## config.mk

```make
export PLATFORM = asap7
export DESIGN_NAME = cacheline_arbiter
export DESIGN_NICKNAME = d
export VERILOG_FILES = /design/src/rtl/cacheline_arb_pkg.sv /design/src/rtl/sat_counter.sv /design/src/rtl/cacheline_arbiter.sv
export SDC_FILE = /design/constraint.sdc
export NUM_CORES = 1
export LEC_CHECK = 0
export BUFFER_PORTS_ARGS = -buffer_cell BUFx2_ASAP7_75t_R
export CAP_MARGIN = 20
export CORE_AREA = 1 1 46.9 47.1
export CORNER = TC
export CTS_CLUSTER_SIZE = 16
export DETAILED_ROUTE_END_ITERATION = 10
export DIE_AREA = 0 0 47.9 48.1
export PLACE_DENSITY_LB_ADDON = 0.12
export SLEW_MARGIN = 20
export SYNTH_ARGS = -nofsm -noshare
export SYNTH_HDL_FRONTEND = slang
export SYNTH_SLANG_ARGS = --single-unit
```

## constraint.sdc

```tcl
# times in ps, capacitances in fF
create_clock -name clk -period 6430 [get_ports clk]
set_clock_uncertainty 15 [all_clocks]
set_input_delay 964.5 -clock clk [delete_from_list [all_inputs] [get_ports clk]]
set_output_delay 964.5 -clock clk [all_outputs]
set_load 2 [all_outputs]
```

## src/rtl/cacheline_arb_pkg.sv

```systemverilog
// Shared types for the cacheline arbiter.
// FSM states, requester ids and the line type.
package cacheline_arb_pkg;

  localparam int LINE_BITS = 256;

  typedef enum logic [1:0] {
    IDLE,
    BUSY,
    DONE
  } arb_state_t;

  typedef enum logic {
    REQ_I,
    REQ_D
  } requester_t;

  typedef logic [LINE_BITS-1:0] line_t;

endpackage

```

## src/rtl/sat_counter.sv

```systemverilog
// Saturating up-counter with synchronous clear.
// Ports: clk, rst (async high), inc, clr, count.
module sat_counter #(
  parameter int W = 16
) (
  input  logic         clk,
  input  logic         rst,
  input  logic         inc,
  input  logic         clr,
  output logic [W-1:0] count
);

  always_ff @(posedge clk or posedge rst) begin
    if (rst) begin
      count <= '0;
    end else if (clr) begin
      count <= '0;
    end else if (inc && count != {W{1'b1}}) begin
      count <= count + W'(1);
    end
  end

endmodule

```

## src/rtl/cacheline_arbiter.sv

```systemverilog
// Round-robin arbiter sharing one burst engine between icache and dcache.
// Ports: icache_* / dcache_* requesters, line_* burst engine, debug counters.
module cacheline_arbiter
  import cacheline_arb_pkg::*;
#(
  parameter int ADDR_W         = 32,
  parameter int LINE_W         = 256,
  parameter int TIMEOUT_CYCLES = 1024,
  parameter int CNT_W          = 16
) (
  input  logic              clk,
  input  logic              rst,
  input  logic [ADDR_W-1:0] icache_addr,
  input  logic              icache_read,
  output logic [LINE_W-1:0] icache_rdata,
  output logic              icache_resp,
  input  logic [ADDR_W-1:0] dcache_addr,
  input  logic              dcache_read,
  input  logic              dcache_write,
  input  logic [LINE_W-1:0] dcache_wdata,
  output logic [LINE_W-1:0] dcache_rdata,
  output logic              dcache_resp,
  output logic [ADDR_W-1:0] line_addr,
  output logic              line_read,
  output logic              line_write,
  output logic [LINE_W-1:0] line_wdata,
  input  logic [LINE_W-1:0] line_rdata,
  input  logic              line_resp,
  output logic              timeout_err,
  output logic [CNT_W-1:0]  icache_grants,
  output logic [CNT_W-1:0]  dcache_grants
);

  localparam int WD_W = $clog2(TIMEOUT_CYCLES + 1);
  localparam logic [WD_W-1:0] WD_LAST =
    WD_W'(TIMEOUT_CYCLES - 1);

  arb_state_t        state;
  requester_t        last_grant;
  requester_t        owner;
  logic [ADDR_W-1:0] hold_addr;
  logic [LINE_W-1:0] hold_wdata;
  logic [LINE_W-1:0] cap_rdata;
  logic [WD_W-1:0]   wd_count;

  logic i_req;
  logic d_req;
  logic pick_d;
  logic grant;

  assign i_req  = icache_read;
  assign d_req  = dcache_read | dcache_write;
  // dcache wins when alone, or on a tie when icache went last.
  assign pick_d = d_req & (~i_req | (last_grant == REQ_I));
  assign grant  = (state == IDLE) & (i_req | d_req);

  always_ff @(posedge clk or posedge rst) begin
    if (rst) begin
      state       <= IDLE;
      last_grant  <= REQ_D;
      owner       <= REQ_I;
      hold_addr   <= '0;
      hold_wdata  <= '0;
      cap_rdata   <= '0;
      line_read   <= 1'b0;
      line_write  <= 1'b0;
      icache_resp <= 1'b0;
      dcache_resp <= 1'b0;
      timeout_err <= 1'b0;
    end else begin
      unique case (state)
        IDLE: begin
          if (grant) begin
            owner      <= pick_d ? REQ_D : REQ_I;
            last_grant <= pick_d ? REQ_D : REQ_I;
            hold_addr  <= pick_d ? dcache_addr : icache_addr;
            hold_wdata <= pick_d ? dcache_wdata : '0;
            // write beats read if the dcache raises both
            line_write <= pick_d & dcache_write;
            line_read  <= ~(pick_d & dcache_write);
            state      <= BUSY;
          end
        end
        BUSY: begin
          if (line_resp) begin
            cap_rdata   <= line_write ? '0 : line_rdata;
            line_read   <= 1'b0;
            line_write  <= 1'b0;
            icache_resp <= (owner == REQ_I);
            dcache_resp <= (owner == REQ_D);
            state       <= DONE;
          end
        end
        DONE: begin
          icache_resp <= 1'b0;
          dcache_resp <= 1'b0;
          state       <= IDLE;
        end
        default: state <= IDLE;
      endcase
      if (state == BUSY && wd_count == WD_LAST) begin
        timeout_err <= 1'b1;
      end
    end
  end

  assign line_addr    = hold_addr;
  assign line_wdata   = hold_wdata;
  assign icache_rdata = icache_resp ? cap_rdata : '0;
  assign dcache_rdata = dcache_resp ? cap_rdata : '0;

  sat_counter #(.W(CNT_W)) u_icnt (
    .clk   (clk),
    .rst   (rst),
    .inc   (grant & ~pick_d),
    .clr   (1'b0),
    .count (icache_grants)
  );

  sat_counter #(.W(CNT_W)) u_dcnt (
    .clk   (clk),
    .rst   (rst),
    .inc   (grant & pick_d),
    .clr   (1'b0),
    .count (dcache_grants)
  );

  // Restarts on every grant; counts cycles spent in BUSY.
  sat_counter #(.W(WD_W)) u_wdog (
    .clk   (clk),
    .rst   (rst),
    .inc   (state == BUSY),
    .clr   (grant),
    .count (wd_count)
  );

endmodule

```

### Yosys cells after proc, flatten, opt, wreduce, memory -nomap -nowiden

Cells that the tools add are included.

| operators by class | value |
|---|---|
| add/subtract/negate cells | 3 |
| eq/ne operators | 8 |
| muxes and demuxes | 20 |
| bitwise gates (word level) | 13 |
| reductions and logical operators | 13 |

Operator list:

| operator | count |
|---|---|
| $mux W256 | 4 |
| $add A16 B1 Y16 const B | 2 |
| $mux W32 | 1 |
| $ne A16 B16 Y1 const B | 2 |
| $mux W11 | 2 |
| $add A11 B1 Y11 const B | 1 |
| $eq A11 B10 Y1 const B | 1 |
| $ne A11 B11 Y1 const B | 1 |
| $pmux W1 S2 | 4 |
| $reduce_and A2 Y1 | 4 |
| $mux W1 | 6 |
| $reduce_bool A2 Y1 | 3 |
| $and A1 B1 Y1 | 5 |
| $not A1 Y1 | 5 |
| $logic_and A1 B1 Y1 | 4 |
| $mux W2 | 2 |
| $ne A2 B2 Y1 const B | 2 |
| $pmux W2 S2 | 1 |
| $or A1 B1 Y1 | 3 |
| $reduce_and A3 Y1 | 1 |
| $eq A2 B1 Y1 const B | 1 |
| $eq A2 B2 Y1 const B | 1 |
| $logic_not A2 Y1 | 1 |

| storage, ports and cells | value |
|---|---|
| bits in registers | 596 |
| output and inout port bits | 837 |
| word-level logic and storage cells | 71 |

### Longest topological paths before layout

Gate-level depths: netlist of the first run.

| depth | value |
|---|---|
| word-level depth | 7 |
| depth in mapped cells | 9 |
| mapped depth without buffers | 5 |

### Modules after synthesis

Synthesis of the first run repeated with hierarchy kept, for this count alone.

| second synthesis, totals | value |
|---|---|
| cell total of the unflattened synthesis | 3,025 |
| area total of the unflattened synthesis | 428.215 µm² |

Modules (own cells, without submodules):

| module | instances | cells each | area each (µm²) | sequential area each (µm²) |
|---|---|---|---|---|
| cacheline_arbiter | 1 | 2,768 | 393.427 | 209.631 |
| sat_counter (u_dcnt ...) | 2 | 93 | 12.758 | 6.065 |
| sat_counter (u_wdog) | 1 | 71 | 9.273 | 4.170 |

### Worst setup path after synthesis of the first run

OpenSTA, ideal clock, no wires.

| timing path | value |
|---|---|
| path type | input to register |
| from | in dcache_write |
| to | reg u_icnt.count[15] |
| library setup time | 28.0 ps |
| arrival time | 1,144.6 ps |
| required time | 6,387.0 ps |
| path slack | 5,242.4 ps |
| stages on the path | 5 |
| buffers on the path | 0 |
| cells stage by stage | OR2x2 -> AO21x1 -> OR4x1 -> OR4x1 -> OAI21x1 |

| on the way | value |
|---|---|
| word-level cells in the longest chain between the ends | 5 |

RTL lines:

| item | line | text |
|---|---|---|
| start, declared | cacheline_arbiter.sv:19 | `input logic dcache_write,` |
| $or A1 B1 Y1 (*) | cacheline_arbiter.sv:52 | `assign d_req = dcache_read \| dcache_write;` |
| $or A1 B1 Y1 or $and A1 B1 Y1 (tied branches) | cacheline_arbiter.sv:55, cacheline_arbiter.sv:54 |  |
| $and A1 B1 Y1 or $not A1 Y1 (tied branches) | cacheline_arbiter.sv:55, cacheline_arbiter.sv:115 |  |
| $and A1 B1 Y1 (*) | cacheline_arbiter.sv:115 | `.inc (grant & ~pick_d),` |
| $logic_and A1 B1 Y1 (*) | sat_counter.sv:18 | `end else if (inc && count != {W{1'b1}}) begin` |
| end signal, assigned | sat_counter.sv:19 | `count <= count + W'(1);` |
| end, declared | sat_counter.sv:10 | `output logic [W-1:0] count` |

Every way passes the cells marked *; elsewhere a longest branch is shown, timed or not.
A chain may end at the register's enable or synchronous reset.

### Final worst setup path of the first run

| timing path | value |
|---|---|
| from | reg dcache_resp |
| to | out dcache_rdata[242] |

| on the way | value |
|---|---|
| word-level cells in the longest chain between the ends | 1 |

RTL lines:

| item | line | text |
|---|---|---|
| start, declared | cacheline_arbiter.sv:22 | `output logic dcache_resp,` |
| start signal, assigned | cacheline_arbiter.sv:90 | `dcache_resp <= (owner == REQ_D);` |
| $mux W256 | cacheline_arbiter.sv:110 | `assign dcache_rdata = dcache_resp ? cap_rdata : '0;` |
| end, declared | cacheline_arbiter.sv:21 | `output logic [LINE_W-1:0] dcache_rdata,` |

No other way between the ends.

==> impl_metrics.csv, run 1 <==
group,metric,value,unit
final_layout,drive_gt1_frac,0.334,
power,power_frac_clock,0.190,
global_route,track_usage,0.0916,
clock_network,clkTransAtPathRegs,14,ps
clock_network,tritoncts,"done",
global_route,grt_max_degree,138,
worst_setup_path,ff2ff_setup_slack,5801,ps
detailed_routing,wl_per_cell,3.54,microns
detailed_routing,drtIter0Drc,734,
detailed_routing,wl_m3,7320,microns
power,switching_share,0.409,
worst_setup_path,slowest_delay,63,ps
power,power,0.570,mW
hold_path,whs_path_depth,1,
clock_network,clk_root_buffer_cell,"BUFx16f",
final_layout,fin_util,0.270,
worst_setup_path,crit_chain,"BUFx3, BUFx6f, BUFx24, BUFx6f, NOR2x1, BUFx2",
power,peakVddDrop,351,uV
placement,gp_congestion,0.608,
yosys,synth.distinct_cells,29,
clock_network,postCtsHoldBufs,0,
floorplan,rows,170,
yosys,synth_area_per_cell,0.144,sq um
sta,finalCritPeriodShare,0.232,
yosys,yosysTopAreaCell,"DFFASRHQNx1",
floorplan,core_area,2100,sq um
power,p_int,0.336,mW
power,seqPwrFrac,0.370,
worst_setup_path,r2r-end,"line_wdata[121]",
placement,portBuffers,1418,
run,max_cap_viol_count,0,
yosys,synthTopCellsByArea,"DFFASRHQNx1 (55%), NOR2x1 (11%), AO22x1 (8.1%)",
power,switching_power,0.233,mW
floorplan,fp.dieArea,2300,sq um
placement,dp_hpwl,14400,microns
detailed_routing,num_vias,34500,
sta,tns,0,ps
hold_path,hp-start,"u_icnt.count[14]",
yosys,seq_area_frac_synth,0.546,
worst_setup_path,cp-start-kind,"flop",
power,leakagePower,395,nW
global_route,grt_pass1_wl,24500,microns
clock_network,cts_max_path_buffers,3,
detailed_routing,top_layer,"M7",
worst_setup_path,cp.required,5451,ps
placement,post_dp_cell_area,545,sq um
sta,finalSetupViolCount,0,
global_route,grt_overflow_total,0,
sta,drv_slew,0,
detailed_routing,first_pass_iters,4,
clock_network,cts_setup_buffers,0,
yosys,synth_top_area_share,0.546,
sta,rsz0062_at_grt,"false",
hold_path,hp-class,"reg -> reg",
power,combPwrFrac,0.440,
final_layout,final_nets,5350,
detailed_routing,wl_m2,6370,microns
hold_path,whs_endpoint,"u_icnt.count[15]",
final_layout,syn_to_final_growth,37.4,%
clock_network,cts_buffers,43,
sta,fmax,0.671,GHz
detailed_routing,routed-wl-m4,2490,microns
worst_setup_path,cp_data_arrival_time,511,ps
sta,slew_headroom,0.185,
floorplan,start_util,0.197,
worst_setup_path,critPathMaxFanout,52,
clock_network,cts_max_level,2,
detailed_routing,ant_nets,0,
floorplan,chipHeight,48.1,microns
worst_setup_path,cp-end-kind,"primary output",
clock_network,cts_num_sinks,596,
clock_network,ctsResizeCount,0,
clock_network,clock_latency,91,ps
detailed_routing,drc,0,
worst_setup_path,crit_type,"reg -> out",
floorplan,die_w,47.9,microns
sta,fin_crit,1491,ps
sta,worst_slew_pin_slew,261,ps
yosys,yosys_most_used_dff,"DFFASRHQNx1",
detailed_routing,drt_wl_total,18400,microns
yosys,synth_cells,2878,
final_layout,diodes,0,
yosys,netlist_area,414,sq um
global_route,grt_pass1_vias,31200,
worst_setup_path,r2r_cells,6,
sta,hold_viol_final,0,
floorplan,io_pins,1419,
power,p_per_area,1000,nW/um^2
yosys,postSynth.asyncResetShare,1.00,
final_layout,design_area,569,sq um
worst_setup_path,rr_startpoint,"state[1]",
yosys,ys_ff_latch,596,
detailed_routing,viasPerCell,6.64,
worst_setup_path,cpMostUsedCell,"BUFx6f",
status,status,"finished clean",
worst_setup_path,critPathSlowestCell,"BUFx6f",
yosys,ys_warn_count,1,
## kinds of logic (layout without fill, tap and decap cells)
family,Yosys count,in the layout,synth area share
other,1,596,0.000106
flip-flops,596,596,0.546
AND/OR/NAND/NOR,863,863,0.185
XOR/XNOR,24,24,0.00941
AO/OA/AOI/OAI,581,581,0.159
buffers and inverters,813,2113,0.101
## power by group through the flow
stage	Sequential, mW	Combinational, mW	Clock, mW
2_1_floorplan	0.202	0.174	0
3_3_place_gp	0.213	0.253	0
3_5_place_dp	0.213	0.252	0
4_1_cts	0.212	0.253	0.111
5_1_grt	0.214	0.266	0.114
6_report	0.211	0.251	0.109
## layout make-up
class                   instances  area [sq um]
repair buffers               1466           112
clock buffers                  45          18.4
clock inverters                 5          1.37
flip-flops and latches        596           226
fillers                     10000          1540
inverters                     597          26.2
tie cells                     596          26.1
well taps                     426          12.4
multi-input cells            1468           146
## through the flow
step                hold WS (ps)  setup WS (ps)  cells
finish                      42.6           4939   5199
global route                43.9           4924   5199
CTS                         39.6           4975   5190
detailed placement          45.2           4935   5140
global placement            45.0           4933   5136
floorplan                   41.3           3193   3473
## synth_stat cells, drive strengths merged (2+ instances only)
| master | number |
|---|---|
| AO21 | 267 |
| OA21 | 8 |
| AOI21 | 6 |
| DFFASRHQN | 596 |
| NOR3 | 5 |
| AO221 | 2 |
| INV | 597 |
| AND4 | 6 |
| AO222 | 32 |
| OR2 | 3 |
| NOR2 | 524 |
| OR4 | 22 |
| OR5 | 5 |
| XNOR2 | 21 |
| AND3 | 260 |
| AND2 | 10 |
| OA22 | 2 |
| OR3 | 17 |
| OAI22 | 2 |
| BUF | 216 |
| NAND2 | 10 |
| AO22 | 256 |
| XOR2 | 3 |
| OAI21 | 6 |
## worst max path at each step
| stage | start | to | slack, ps | depth (start not counted) |
|---|---|---|---|---|
| 6_report | dcache_resp | dcache_rdata[242] | 4939 | 6 |
| 5_1_grt | dcache_resp | dcache_rdata[242] | 4924 | 6 |
| 4_1_cts | dcache_resp | dcache_rdata[242] | 4975 | 5 |
| 3_5_place_dp | dcache_write | line_wdata[124] | 4935 | 8 |
| 3_3_place_gp | dcache_write | line_wdata[135] | 4933 | 8 |
| 2_1_floorplan | rst | last_grant | 3193 | 1 |
## cell usage in the layout (no fill, tap or decap), types with 12 or more instances in the layout
master       instances
XNOR2x2             18
OR4x1               22
BUFx6f              12
AND3x1             260
AO22x1             256
NOR2x1             524
AO222x2             32
AO21x1             267
TIEHIx1            596
BUFx3               23
OR3x1               17
INVx1              595
BUFx2             1420
BUFx24              47
DFFASRHQNx1        596
## worst max-delay path, delay by kind of cell, from the launching register on
family | cells | cell delay, ps
buffers and inverters | 5 | 241
flip-flops | 1 | 54
AND/OR/NAND/NOR | 1 | 31
## state kept, by name, summed over array words and instances, names as in the netlist
register,count
state,2
line_wdata,256
line_write,1
u_wdog.count,11
timeout_err,1
line_addr,32
dcache_resp,1
icache_resp,1
u_dcnt.count,16
line_read,1
u_icnt.count,16
cap_rdata,256
owner,1
last_grant,1
## layer usage
metal | vias to the layer above | track usage
M4 | 918 | 0.0641
M1 | 12300 | -
M3 | 2369 | 0.153
M2 | 19000 | 0.179
M7 | - | 0
M6 | 2 | 0
M5 | 8 | 0.0640
(Power assumes the default switching activity.)
==> run 2: changes to the inputs <==
- clock period: 6430 -> 1420 ps (I/O delays scaled with it)
==> run 2 against run 1 <==
  * Sequential share of layout area about the same
  * Critical path depth is 2 lower
  * First-iteration DRC count fell by 2.3%
  * Cell count about the same
  * Die area did not move
==> impl_metrics.csv, run 2 (same netlist as run 1, synthesis figures left out) <==
group,metric,value,unit
global_route,grt_pass1_wl,24700,microns
final_layout,final_common_cell,"BUFx2",
floorplan,start_util,0.197,
worst_setup_path,rr_startpoint,"state[1]",
power,switching_power,1.06,mW
clock_network,cts_max_path_buffers,3,
clock_network,postCtsHoldBufs,0,
final_layout,diodes,0,
power,p_int,1.53,mW
detailed_routing,drc,0,
worst_setup_path,crit_type,"reg -> out",
detailed_routing,first_pass_iters,5,
worst_setup_path,startpoint,"dcache_resp",
sta,hold_viol_final,0,
detailed_routing,viasPerCell,6.62,
final_layout,syn_to_final_growth,37.4,%
placement,dp_hpwl,14500,microns
power,switching_share,0.410,
sta,finalCritPeriodShare,0.513,
power,power_frac_clock,0.192,
sta,rsz0062_at_grt,"false",
sta,finalSetupViolCount,0,
clock_network,clock_latency,92,ps
floorplan,core_area,2100,sq um
hold_path,hp-start,"u_icnt.count[15]",
detailed_routing,num_vias,34400,
global_route,track_usage,0.0923,
final_layout,fillerInstances,10100,
worst_setup_path,ff2ff_setup_slack,837,ps
final_layout,layout_common_cells,"BUFx2 (1419), DFFASRHQNx1 (596), TIEHIx1 (596), INVx1 (595), NOR2x1 (524)",
detailed_routing,wl_m3,7460,microns
sta,slew_headroom,0.213,
sta,fmax,1.37,GHz
worst_setup_path,r2r-end,"cap_rdata[208]",
sta,fin_crit,729,ps
power,peakVddDrop,1520,uV
hold_path,hp-class,"reg -> reg",
global_route,grt_pass1_vias,31300,
clock_network,cts_setup_buffers,0,
worst_setup_path,cp_data_arrival_time,501,ps
global_route,grt_max_degree,125,
detailed_routing,wl_per_cell,3.56,microns
power,combPwrFrac,0.439,
final_layout,final_nets,5351,
floorplan,rows,170,
detailed_routing,ant_nets,0,
sta,tns,0,ps
worst_setup_path,critPathSlowestCell,"DFFASRHQNx1",
clock_network,cts_buffers,43,
final_layout,fin_util,0.270,
floorplan,fp.dieArea,2300,sq um
hold_path,whs_endpoint,"u_icnt.count[15]",
worst_setup_path,critPathMaxFanout,59,
worst_setup_path,cp-start-kind,"flop",
clock_network,cts_max_level,2,
clock_network,clk_root_buffer_cell,"BUFx16f",
floorplan,io_pins,1419,
floorplan,chipHeight,48.1,microns
detailed_routing,wl_m2,6380,microns
worst_setup_path,r2r_cells,8,
sta,drv_slew,0,
power,seqPwrFrac,0.369,
clock_network,ctsResizeCount,0,
hold_path,whs_path_depth,1,
placement,gp_congestion,0.593,
worst_setup_path,cp.required,1192,ps
detailed_routing,drtIter0Drc,717,
run,max_cap_viol_count,0,
global_route,grt_overflow_total,0,
detailed_routing,drt_wl_total,18500,microns
clock_network,cts_num_sinks,596,
floorplan,die_w,47.9,microns
worst_setup_path,crit_chain,"BUFx3, BUFx6f, NOR2x1, BUFx2",
worst_setup_path,slowest_delay,89,ps
detailed_routing,routed-wl-m4,2490,microns
power,leakagePower,396,nW
worst_setup_path,cp-end-kind,"primary output",
power,p_per_area,4560,nW/um^2
final_layout,drive_gt1_frac,0.334,
status,status,"finished clean",
sta,worst_slew_pin_slew,252,ps
clock_network,clkTransAtPathRegs,14,ps
placement,portBuffers,1418,
clock_network,tritoncts,"done",
run 2: changes by cell type in the layout (fill, tap and decap cells not counted):
| cell | previous run | this run |
|---|---|---|
| BUFx10 | 2 | 3 |
| BUFx16f | 7 | 9 |
| BUFx2 | 1420 | 1419 |
| BUFx24 | 47 | 45 |
| BUFx3 | 23 | 25 |
| INVx4 | 3 | 1 |
| INVx8 | 0 | 1 |
run 2: worst max path at each step:
| stage | slack (ps) | depth (start not counted) | to |
|---|---|---|---|
| after floorplan | 59 | 1 | last_grant |
| after global placement | 753 | 7 | cap_rdata[240] |
| after detailed placement | 751 | 7 | cap_rdata[244] |
| after CTS | 703 | 4 | dcache_rdata[214] |
| after global routing | 678 | 4 | dcache_rdata[214] |
| final | 691 | 4 | dcache_rdata[214] |
run 2: worst max-delay path, delay by kind of cell, from the launching register on:
family / cells / cell delay, ps
buf+inv: 3 / 166
flops: 1 / 89
simple gates: 1 / 44
run 2: per-layer routing:
layer,share of wire,track usage,up-vias
M7,0,0,-
M6,0,0,0
M5,0.12,0.0628,6
M4,0.13,0.0647,919
M3,0.40,0.158,2308
M2,0.34,0.178,18900
M1,-,-,12300
run 2: power groups by stage:
stage	combinational, mW	clock (mW)	sequential, mW
floorplan	0.786	0	0.909
finish	1.14	0.498	0.956
global placement	1.14	0	0.967
CTS	1.14	0.509	0.960
detailed placement	1.14	0	0.969
global route	1.20	0.523	0.973
run 2: layout make-up:
| cell class | count | area, sq um | share of cell area |
|---|---|---|---|
| Sequential cell | 596 | 226 | 0.397 |
| Timing Repair Buffer | 1467 | 112 | 0.197 |
| Inverter | 597 | 26.3 | 0.0462 |
| Tie cell | 596 | 26.1 | 0.0458 |
| Clock inverter | 4 | 1.28 | 0.00226 |
| Multi-Input combinational cell | 1468 | 146 | 0.257 |
| Clock buffer | 46 | 18.7 | 0.0329 |
| Tap cell | 426 | 12.4 | 0.0218 |
run 2: through the flow:
stage | hold WS [ps] | instance area [sq um] | cells | power [mW] | setup WS, ps
after floorplan | 41.3 | 440 | 3473 | 1.69 | 59.3
after global placement | 45.7 | 544 | 5137 | 2.11 | 753
after detailed placement | 45.1 | 544 | 5139 | 2.10 | 751
after CTS | 45.1 | 564 | 5189 | 2.61 | 703
after global routing | 47.2 | 569 | 5200 | 2.70 | 678
final | 44.5 | 569 | 5200 | 2.59 | 691
==> run 3: changes to the inputs <==
- ABC_AREA: unset -> 1
- CORE_AREA: 1 1 46.9 47.1 -> 1 1 47.4 47.6
- DIE_AREA: 0 0 47.9 48.1 -> 0 0 48.4 48.6
- clock period: 1420 -> 660 ps (I/O delays scaled with it)
==> run 3 against run 2 <==
  * Register-to-register slack got worse by 640 ps
  * Hold slack got worse by 32 ps
  * Largest cell class unchanged
  * Critical path type unchanged
  * Setup slack got worse by 550 ps
  * First-iteration DRC count increased by 18%
  * Sequential power increased by 110%
  * Global-route usage decreased by 0.19 points
  * Cell area increased by 4.9%
  * Synthesized area increased by 1.9%
  * Utilization increased by 0.69 points
  * Via count increased by 6.1%
==> impl_metrics.csv, run 3 <==
group,metric,value,unit
clock_network,clock_latency,90,ps
floorplan,start_util,0.196,
global_route,track_usage,0.0904,
hold_path,hp-class,"in -> reg",
yosys,synth.distinct_cells,28,
yosys,yosysTopAreaCell,"DFFASRHQNx1",
sta,rsz0062_at_grt,"false",
final_layout,layout_common_cells,"BUFx2 (1681), INVx1 (597), NOR2x1 (596), DFFASRHQNx1 (596), TIEHIx1 (596)",
worst_setup_path,cp-start-kind,"flop",
clock_network,cts_num_sinks,596,
detailed_routing,ant_nets,0,
yosys,postSynth.asyncResetShare,1.00,
worst_setup_path,path_buf_inv,2,
final_layout,final_cell_count_no_fill,5576,
global_route,grt_pass1_vias,32900,
final_layout,diodes,0,
status,status,"finished clean",
yosys,ys_warn_count,1,
yosys,netlist_area,422,sq um
power,combPwrFrac,0.471,
clock_network,clk_root_buffer_cell,"BUFx16f",
worst_setup_path,critPathSlowestCell,"DFFASRHQNx1",
placement,place_inst,5261,
clock_network,cts_max_level,2,
power,power,5.86,mW
clock_network,clkTransAtPathRegs,15,ps
sta,drv_slew,0,
yosys,yosys_most_used_dff,"DFFASRHQNx1",
floorplan,core_area,2150,sq um
sta,fmax,1.93,GHz
power,switching_power,2.43,mW
yosys,seq_area_frac_synth,0.536,
global_route,grt_max_degree,131,
sta,slew_headroom,0.265,
clock_network,cts_max_path_buffers,3,
power,leakagePower,413,nW
floorplan,io_pins,1419,
run,max_cap_viol_count,0,
sta,finalSetupViolCount,0,
power,p_int,3.43,mW
sta,tns,0,ps
worst_setup_path,slowest_delay,110,ps
clock_network,cts_buffers,43,
placement,gp_congestion,0.587,
yosys,synth_area_per_cell,0.142,sq um
floorplan,fp.dieArea,2350,sq um
global_route,grt_overflow_total,0,
detailed_routing,drt_wl_total,18600,microns
detailed_routing,drtIter0Drc,848,
detailed_routing,wl_per_cell,3.33,microns
yosys,synth_cells,2970,
worst_setup_path,critPathMaxFanout,46,
worst_setup_path,crit_type,"reg -> out",
final_layout,fin_util,0.277,
detailed_routing,drc,0,
global_route,grt_pass1_wl,24900,microns
detailed_routing,first_pass_iters,4,
yosys,ys_ff_latch,596,
power,peakVddDrop,2920,uV
yosys,synth_top_area_share,0.536,
clock_network,tritoncts,"done",
yosys,synthTopCellsByArea,"DFFASRHQNx1 (54%), NOR2x1 (12%), AO22x1 (8.0%)",
power,seqPwrFrac,0.345,
yosys,yosysMostFrequentCell,"INVx1",
floorplan,rows,172,
sta,setup_ws,142,ps
sta,fin_crit,518,ps
placement,portBuffers,1418,
clock_network,ctsResizeCount,0,
power,power_frac_clock,0.184,
final_layout,final_nets,5723,
worst_setup_path,cp.required,546,ps
sta,hold_viol_final,0,
placement,pre_cts_slack,196,ps
floorplan,chipHeight,48.6,microns
detailed_routing,viasPerCell,6.55,
sta,worst_slew_pin_slew,235,ps
power,p_per_area,9830,nW/um^2
final_layout,syn_to_final_growth,41.4,%
worst_setup_path,cp-end-kind,"primary output",
worst_setup_path,cp_data_arrival_time,404,ps
power,switching_share,0.414,
sta,finalCritPeriodShare,0.785,
detailed_routing,num_vias,36500,
worst_setup_path,cp_top_family,"buffers and inverters",
final_layout,drive_gt1_frac,0.358,
final_layout,final_common_cell,"BUFx2",
floorplan,die_w,48.4,microns
worst_setup_path,crit_chain,"BUFx3, NOR2x1, BUFx2",
yosys,synthTopCellsByCount,"INVx1 (599), DFFASRHQNx1 (596), NOR2x1 (596)",
placement,dp_hpwl,14500,microns
run 3: metrics by stage:
stage,hold slack [ps],cell area (sq um)
2_1_floorplan,38.7,448
3_3_place_gp,43.4,555
3_5_place_dp,43.9,556
4_1_cts,0.0316,595
5_1_grt,3.94,596
6_report,12.8,596
run 3: cells by family after synthesis:
logic type / count (synthesis) / share of synthesized area
AO/OA/AOI/OAI: 605 / 0.160
AND/OR/NAND/NOR: 928 / 0.195
flip-flops: 596 / 0.536
XOR/XNOR: 23 / 0.00875
other: 1 / 0.000104
buffers and inverters: 817 / 0.100
run 3: area by class of cell:
| class | instances | area, sq um |
|---|---|---|
| clock buffers | 48 | 19.6 |
| fillers | 10500 | 1560 |
| tie cells | 596 | 26.1 |
| multi-input cells | 1556 | 153 |
| clock inverters | 1 | 0.0875 |
| repair buffers | 1744 | 132 |
| flip-flops and latches | 596 | 226 |
| inverters | 604 | 27.0 |
| well taps | 431 | 12.6 |
run 3: what timing repair did:
action                                 CTS  global route
hold buffers                           262             0
endpoints found under the hold margin  239             0
setup endpoints to repair                0             0
setup buffers                            0             0
run 3: layer usage:
metal | track usage | routed length (microns)
M7 | 0 | 0
M4 | 0.0507 | 2260
M3 | 0.159 | 7650
M6 | 0 | 0
M5 | 0.0511 | 1790
M2 | 0.191 | 6890
run 3: path summary, 6_finish.rpt:
check,startpoint,to,slack (ps),cells after the start
max reg2reg,state[0],cap_rdata[165],202,5
min in group asynchronous,rst,line_wdata[170],24,3
min reg2reg,timeout_err,timeout_err,43,1
min,dcache_wdata[136],line_wdata[136],13,2
max,dcache_resp,dcache_rdata[237],142,3
max in group asynchronous,rst,cap_rdata[47],379,5
run 3: power groups by stage:
stage                     Clock [mW]  Sequential, mW  Combinational [mW]
after floorplan                    0            1.92                1.83
after global placement             0            2.04                2.71
after detailed placement           0            2.04                2.73
after CTS                       1.10            2.03                2.79
after global routing            1.13            2.05                2.92
final                           1.08            2.02                2.76
